--- config.mk ---
export PLATFORM = asap7
export DESIGN_NAME = odb_rs232
export DESIGN_NICKNAME = d
export VERILOG_FILES = /design/src/rtl/odb_rs232.sv
export SDC_FILE = /design/constraint.sdc
export NUM_CORES = 1
export LEC_CHECK = 0
export BUFFER_PORTS_ARGS = -buffer_cell BUFx4_ASAP7_75t_R
export CORE_MARGIN = 2
export CORE_UTILIZATION = 57
export CORNER = WC
export DETAILED_ROUTE_END_ITERATION = 10
export PLACE_DENSITY = 0.78
export SLEW_MARGIN = 10
export SYNTH_ARGS = -nofsm -noshare
export SYNTH_HDL_FRONTEND = slang
export SYNTH_SLANG_ARGS = --single-unit
--- constraint.sdc ---
# times in ps, capacitances in fF
create_clock -name clk_i -period 565 [get_ports clk_i]
set_input_delay 28.25 -clock clk_i [delete_from_list [all_inputs] [get_ports clk_i]]
set_output_delay 28.25 -clock clk_i [all_outputs]
set_load 1 [all_outputs]
--- src/rtl/odb_rs232.sv ---
`timescale 1ns/1ps
`default_nettype none
// ============================================================================
// Module   : odb_rs232
// Brief    : RS-232 receiver. Synchronises RXD, validates the start bit,
//            samples each bit at mid-bit and strobes out the byte and errors.
//            Optional parity bit is compiled in with RS232_PARITY_EN.
// Revision : 1.0 - initial release
// ============================================================================
module odb_rs232 #(
    parameter int CLKS_PER_BIT = 5208,
    parameter int PARITY_ODD   = 0
) (
    input  logic       clk_i,
    input  logic       rst_i,
    input  logic       RXD_i,
    output logic [7:0] bdata_o,
    output logic       rx_valid_o,
    output logic       parity_err_o,
    output logic       frame_err_o,
    output logic       busy_o
);

    localparam int CNT_W = $clog2(CLKS_PER_BIT);
    localparam int HALF  = CLKS_PER_BIT / 2;

    localparam logic [CNT_W-1:0] C_BIT_LAST  = CNT_W'(CLKS_PER_BIT - 1);
    localparam logic [CNT_W-1:0] C_HALF_LAST = CNT_W'(HALF - 1);

    if (CLKS_PER_BIT < 4 || PARITY_ODD < 0 || PARITY_ODD > 1) begin : g_param_check
        $error("odb_rs232: CLKS_PER_BIT must be >= 4 and PARITY_ODD must be 0 or 1");
    end

    typedef enum logic [2:0] {
        ST_IDLE   = 3'd0,
        ST_START  = 3'd1,
        ST_DATA   = 3'd2,
`ifdef RS232_PARITY_EN
        ST_PARITY = 3'd3,
`endif
        ST_STOP   = 3'd4,
        ST_BREAK  = 3'd5
    } state_t;

    state_t           state_q,  state_d;
    logic             sync1_q,  sync1_d;
    logic             rxs_q,    rxs_d;
    logic [CNT_W-1:0] cnt_q,    cnt_d;
    logic [2:0]       bitn_q,   bitn_d;
    logic [7:0]       shreg_q,  shreg_d;
    logic [7:0]       bdata_q,  bdata_d;
    logic             valid_q,  valid_d;
    logic             ferr_q,   ferr_d;
    logic             busy_q,   busy_d;
`ifdef RS232_PARITY_EN
    localparam logic C_PAR_ODD = 1'(PARITY_ODD);
    logic             par_q,    par_d;
    logic             perr_q,   perr_d;
`endif

    always_comb begin
        state_d = state_q;
        sync1_d = RXD_i;
        rxs_d   = sync1_q;
        cnt_d   = cnt_q;
        bitn_d  = bitn_q;
        shreg_d = shreg_q;
        bdata_d = bdata_q;
        valid_d = 1'b0;
        ferr_d  = 1'b0;
`ifdef RS232_PARITY_EN
        par_d   = par_q;
        perr_d  = 1'b0;
`endif

        case (state_q)
            ST_IDLE: begin
                cnt_d = '0;
                if (!rxs_q) begin
                    state_d = ST_START;
                end
            end

            // Re-check the line half a bit in so that short low glitches are dropped.
            ST_START: begin
                if (cnt_q == C_HALF_LAST) begin
                    cnt_d   = '0;
                    bitn_d  = '0;
                    state_d = rxs_q ? ST_IDLE : ST_DATA;
                end else begin
                    cnt_d = cnt_q + 1'b1;
                end
            end

            ST_DATA: begin
                if (cnt_q == C_BIT_LAST) begin
                    cnt_d   = '0;
                    shreg_d = {rxs_q, shreg_q[7:1]};
                    bitn_d  = bitn_q + 1'b1;
                    if (bitn_q == 3'd7) begin
`ifdef RS232_PARITY_EN
                        state_d = ST_PARITY;
`else
                        state_d = ST_STOP;
`endif
                    end
                end else begin
                    cnt_d = cnt_q + 1'b1;
                end
            end

`ifdef RS232_PARITY_EN
            ST_PARITY: begin
                if (cnt_q == C_BIT_LAST) begin
                    cnt_d   = '0;
                    par_d   = rxs_q;
                    state_d = ST_STOP;
                end else begin
                    cnt_d = cnt_q + 1'b1;
                end
            end
`endif

            ST_STOP: begin
                if (cnt_q == C_BIT_LAST) begin
                    cnt_d = '0;
                    if (rxs_q) begin
                        bdata_d = shreg_q;
                        valid_d = 1'b1;
`ifdef RS232_PARITY_EN
                        perr_d  = ((^shreg_q) ^ C_PAR_ODD) != par_q;
`endif
                        state_d = ST_IDLE;
                    end else begin
                        ferr_d  = 1'b1;
                        state_d = ST_BREAK;
                    end
                end else begin
                    cnt_d = cnt_q + 1'b1;
                end
            end

            // A line held low after a bad stop bit must not look like a new start.
            ST_BREAK: begin
                cnt_d = '0;
                if (rxs_q) begin
                    state_d = ST_IDLE;
                end
            end

            default: begin
                cnt_d   = '0;
                state_d = ST_IDLE;
            end
        endcase

        busy_d = (state_d != ST_IDLE);
    end

    always_ff @(posedge clk_i) begin
        if (rst_i) begin
            state_q <= ST_IDLE;
            sync1_q <= 1'b1;
            rxs_q   <= 1'b1;
            cnt_q   <= '0;
            bitn_q  <= '0;
            shreg_q <= '0;
            bdata_q <= '0;
            valid_q <= 1'b0;
            ferr_q  <= 1'b0;
            busy_q  <= 1'b0;
`ifdef RS232_PARITY_EN
            par_q   <= 1'b0;
            perr_q  <= 1'b0;
`endif
        end else begin
            state_q <= state_d;
            sync1_q <= sync1_d;
            rxs_q   <= rxs_d;
            cnt_q   <= cnt_d;
            bitn_q  <= bitn_d;
            shreg_q <= shreg_d;
            bdata_q <= bdata_d;
            valid_q <= valid_d;
            ferr_q  <= ferr_d;
            busy_q  <= busy_d;
`ifdef RS232_PARITY_EN
            par_q   <= par_d;
            perr_q  <= perr_d;
`endif
        end
    end

    assign bdata_o     = bdata_q;
    assign rx_valid_o  = valid_q;
    assign frame_err_o = ferr_q;
    assign busy_o      = busy_q;
`ifdef RS232_PARITY_EN
    assign parity_err_o = perr_q;
`else
    assign parity_err_o = 1'b0;
`endif

endmodule
`default_nettype wire

==> qor.csv, run 1 <==
metric,value,unit
status,"complete, no violations",
worstPathMaxFanout,7,
min_period,501.1,ps
avgSynthCellArea,0.1254,um2
io-pin-count,15,
die_x,11.05,um
gr-usage-m2,9.002,%
yosysWarnings,1,
cp_slowest_cell,DFFHQNx1,
cts.sinks,40,
fmax,1996,MHz
synth_common_cells,"DFFHQNx1 (40), INVx1 (32), NAND2x1 (23), BUFx2 (22)",
antenna_cells,0,
grt_start_max_net_pins,18,
grt_use_total,4.241,%
synth_top_area_cell,DFFHQNx1,
syn_nets,229,
cts_buffer_depth,2,
io_buffers,13,
clk_latency,79,ps
critPathArrivalTime,559,ps
drv_slew,0,
post-cts-setup-buffers,0,
grt_busiest_layer,M2,
max_cap_viol_count,0,
p_leak,400.8,nW
finalSetupViolations,0,
core-area,47.02,um2
power_density,3459,nW/um2
vias,1733,
m3_usage,8.431,%
num-nets-final,226,
start_util,60.28,%
ant_nets,0,
async_reset_ff_share,0,%
tightest_slew,141.0,ps
finalHoldViolations,0,
fp.dieArea,122.1,um2
fin_crit_sh,88.69,%
drt_iter0_markers,61,
tns,0,ps
area_delta_synth_final,5.297,%
end_kind,register,
cts-resized-gates,0,
ys_seq_area_share,41.15,%
rsz0062_at_grt,false,
post-dp-hpwl,304.1,um
start_kind,register,
max_slew_margin,55.94,%
grt_pass1_wl,697,um
crit_family,simple AND/OR/NAND/NOR gates,
crit_buf_inv,0,
synth.most_common_cell,DFFHQNx1,
fin_skew,9.439,ps
wl_per_cell,1.480,um
hold_path.class,input port to register,
netlist_area,28.34,um2
path_cells,OR5x2 -> OR5x1 -> OR4x1 -> XOR2x2 -> AND2x4,
clock-root-buffer,BUFx2,
htreeDepth,2,
cpPeakStageDelay,125,ps
synth_top_cell_area_share,41.15,%
dr.pass1.iters,2,
clk_pin_slew,54,ps
first_global_vias,1643,
ir_drop,1100,uV
ys.flop_type,DFFHQNx1,
grtUsagem4,1.566,%
ys_top_cells_by_area,"DFFHQNx1 (41%), NAND2x1 (7.1%), OA211x2 (7.0%)",
finalWirelength,404,um
chipHeight,11.05,um
drive_above_1_share,30.49,%
required,623,ps
synth.distinct_cells,33,
synth-seq-cells,40,
route.detailed.drc,0,
cts_tree,built,
globalplace.congestion,0.5301,
finalPower,0.1032,mW
grt-ovfl-total,0,
rows,25,
routed_via_density,6.348,
postSynthCellCount,226,
critPathKind,register to register,
numCtsBuffers,5,
==> stage by stage <==
| step | setup WS, ps | cells | cell area [um2] | hold WS [ps] | utilization (%) |
|---|---|---|---|---|---|
| after floorplan | 91.80 | 226 | 28.34 | 44.61 | - |
| after global placement | 78.38 | 264 | 29.06 | 68.49 | 61.80 |
| after detailed placement | 69.88 | 264 | 29.06 | 68.39 | 61.80 |
| after CTS | 63.97 | 273 | 29.85 | 17.05 | 63.47 |
| after global routing | 52.92 | 273 | 29.85 | 11.66 | 63.47 |
| final | 63.91 | 273 | 29.85 | 19.92 | 63.47 |
==> placed cells by master (no fill, tap or decap), types with 2 or more instances in the layout <==
master	count
NOR2x1	5
AOI211x1	3
BUFx2	10
AND2x2	12
DFFHQNx1	40
BUFx4	13
AND3x1	17
OA21x2	3
OAI21x1	4
OR2x2	3
NAND2x1	23
XOR2x2	3
OR3x1	4
AO21x1	7
OR4x1	4
OA211x2	17
AND4x1	8
INVx1	32
AND5x1	2
==> final timing paths <==
kind                       startpoint  slack, ps                    to  depth (start not counted)
setup / recovery  cnt_q[0]$_SDFF_PP0_         64  cnt_q[12]$_SDFF_PP0_                          5
setup reg to reg  cnt_q[0]$_SDFF_PP0_         64  cnt_q[12]$_SDFF_PP0_                          5
hold / removal                  rst_i         20      rxs_d$_SDFF_PP1_                          3
hold reg to reg      rxs_d$_SDFF_PP1_         68      rxs_q$_SDFF_PP1_                          1
==> layout make-up <==
cell class | instances | area, um2
clock buffers | 7 | 0.6415
multi-input cells | 125 | 12.93
well taps | 50 | 1.458
inverters | 32 | 1.400
fillers | 241 | 17.18
repair buffers | 18 | 1.706
tie cells | 1 | 0.04374
flip-flops and latches | 40 | 11.66
==> repair_timing <==
item	in CTS	in global routing
hold endpoints to repair	1	0
hold buffers	2	0
setup endpoints to repair	0	0
==> layer usage <==
layer / routed length [um] / part of all wire, %
M3: 195 / 48
M4: 27 / 6.7
M7: 0 / 0
M6: 0 / 0
M5: 9 / 2.2
M2: 172 / 43
==> where the power goes <==
part	leakage (nW)	switching, mW	internal [mW]	total [mW]
sequential	102	0.000444	0.0658	0.0664
clock	9.90	0.0195	0.0142	0.0337
combinational	289	0.00152	0.00134	0.00314
==> state kept, by name (all words and copies together), names as in the netlist <==
signal       count
rxs_q            1
rxs_d            1
bitn_q           3
cnt_q           13
state_q          3
busy_o           1
rx_valid_o       1
shreg_q          8
bdata_o          8
frame_err_o      1
==> worst reg2reg max path: stages (launching register included) <==
cell	delay, ps
DFFHQNx1	125
OR5x2	104
OR5x1	100
OR4x1	73
XOR2x2	56
AND2x4	26
==> cell families after synthesis <==
group	share of synthesized area, %
AND/OR/NAND/NOR	28.81
flip-flops	41.15
buffers and inverters	13.07
other	0.1543
AO/OA/AOI/OAI	14.56
XOR/XNOR	2.263
No activity file was read; power rests on OpenSTA's default activity.
==> inputs of run 2 (changes only) <==
--- a/config.mk
+++ b/config.mk
@@ -6,11 +6,14 @@
 export NUM_CORES = 1
 export LEC_CHECK = 0
 export BUFFER_PORTS_ARGS = -buffer_cell BUFx4_ASAP7_75t_R
+export CELL_PAD_IN_SITES_DETAIL_PLACEMENT = 0
+export CELL_PAD_IN_SITES_GLOBAL_PLACEMENT = 1
 export CORE_MARGIN = 2
-export CORE_UTILIZATION = 57
+export CORE_UTILIZATION = 47
 export CORNER = WC
 export DETAILED_ROUTE_END_ITERATION = 10
-export PLACE_DENSITY = 0.78
+export PLACE_DENSITY_LB_ADDON = 0.1
+export SKIP_LAST_GASP = 1
 export SLEW_MARGIN = 10
 export SYNTH_ARGS = -nofsm -noshare
 export SYNTH_HDL_FRONTEND = slang
==> qor.csv, run 2 (synthesis gave the netlist of run 1 again) <==
metric,value,unit
drv_slew,0,
min_period,505.0,ps
io-pin-count,15,
first_global_vias,1724,
layoutNonFillerInstCount,280,
regArea,11.66,um2
fmax,1980,MHz
fin_skew,6.586,ps
globalplace.congestion,0.5656,
antenna_cells,0,
post-place-ws,68.82,ps
layout_common_cells,"DFFHQNx1 (40), INVx1 (32), NAND2x1 (23)",
clk_latency,80,ps
grt_start_max_net_pins,18,
max_cap_viol_count,0,
wirelength_m2,184,um
htreeDepth,2,
hold_ws,17.27,ps
route.detailed.drc,0,
routed_via_density,6.368,
num-nets-final,226,
p_leak,409.3,nW
ir_drop,981.4,uV
tns,0,ps
vias,1783,
finalSetupViolations,0,
tightest_slew,140.6,ps
layout_commonest_cell,DFFHQNx1,
clk_pin_slew,55,ps
chipHeight,11.77,um
rows,28,
fin_crit_sh,89.39,%
finalHoldViolations,0,
cts_buffer_depth,2,
hold_path.class,input port to register,
io_buffers,13,
worstPathMaxFanout,7,
cts_hold_buf,2,
design_area,30.33,um2
drive_above_1_share,30.80,%
multiInputGateArea,12.93,um2
start_kind,register,
finalWirelength,436,um
fp.dieArea,138.4,um2
required,626,ps
cts.sinks,40,
dr_wl_m4,37,um
crit_family,simple AND/OR/NAND/NOR gates,
end_kind,register,
drt_iter0_markers,85,
critPathArrivalTime,566,ps
post-cts-setup-buffers,0,
status,"complete, no violations",
core-area,57.97,um2
clock-root-buffer,BUFx2,
grt-ovfl-total,0,
fill_cells,293,
max_slew_margin,56.06,%
cpPeakStageDelay,127,ps
critPathKind,register to register,
worst_slack,59.97,ps
cts-resized-gates,0,
area_delta_synth_final,6.994,%
start_util,48.89,%
wl_per_cell,1.557,um
place_inst,270,
crit_buf_inv,0,
grt_pass1_wl,746,um
dr.pass1.iters,3,
route.m3.wl,205,um
placedInstanceArea,29.29,um2
path_cells,OR5x2 -> OR5x1 -> OR4x1 -> XOR2x2 -> AND2x4,
ant_nets,0,
post-dp-hpwl,315.6,um
power_density,3697,nW/um2
grt_use_total,4.029,%
cts_tree,built,
cp_slowest_cell,DFFHQNx1,
numCtsBuffers,5,
top_register,cnt_q,
largest_reg_flops,13,
rsz0062_at_grt,false,
die_x,11.77,um
[run 2: changes by cell type in the layout (fill, tap and decap cells not counted), sizes merged]
cell and delta:
BUF +1
[run 2: layout make-up]
| class | count | share of cell area [%] |
|---|---|---|
| Inverter | 32 | 4.615 |
| Tap cell | 56 | 5.385 |
| Sequential cell | 40 | 38.46 |
| Timing Repair Buffer | 18 | 5.817 |
| Tie cell | 1 | 0.1442 |
| Multi-Input combinational cell | 125 | 42.64 |
| Clock buffer | 8 | 2.933 |
[run 2: metrics by stage]
step | power (mW) | util (%)
final | 0.1121 | 52.31
after CTS | 0.1124 | 52.31
after detailed placement | 0.07226 | 50.53
after floorplan | 0.07176 | -
after global placement | 0.07220 | 50.53
after global routing | 0.1146 | 52.31
[run 2: path summary, 6_finish.rpt]
kind | start | to | slack (ps) | cells after the start
min | rst_i | rxs_d$_SDFF_PP1_ | 17 | 3
max reg2reg | cnt_q[0]$_SDFF_PP0_ | cnt_q[12]$_SDFF_PP0_ | 60 | 5
max | cnt_q[0]$_SDFF_PP0_ | cnt_q[12]$_SDFF_PP0_ | 60 | 5
min reg2reg | rxs_d$_SDFF_PP1_ | rxs_q$_SDFF_PP1_ | 69 | 1
[run 2: per-layer routing]
layer	vias up	global-route usage (%)	part of all wire [%]
M7	-	0	0
M6	0	0	0
M5	0	1.134	2.3
M4	14	1.917	8.5
M3	89	7.873	47
M2	950	8.705	42
M1	730	-	-
[run 2: worst register-to-register path: cells and delay by family, from the launching register on]
kind	cells	stage delay, ps
xor+xnor	1	56
flops	1	127
simple gates	4	303
[run 2: power breakdown]
group	leakage, nW	switching (mW)	internal, mW
sequential	102	0.000448	0.0659
clock	15.1	0.0214	0.0212
combinational	292	0.00153	0.00134
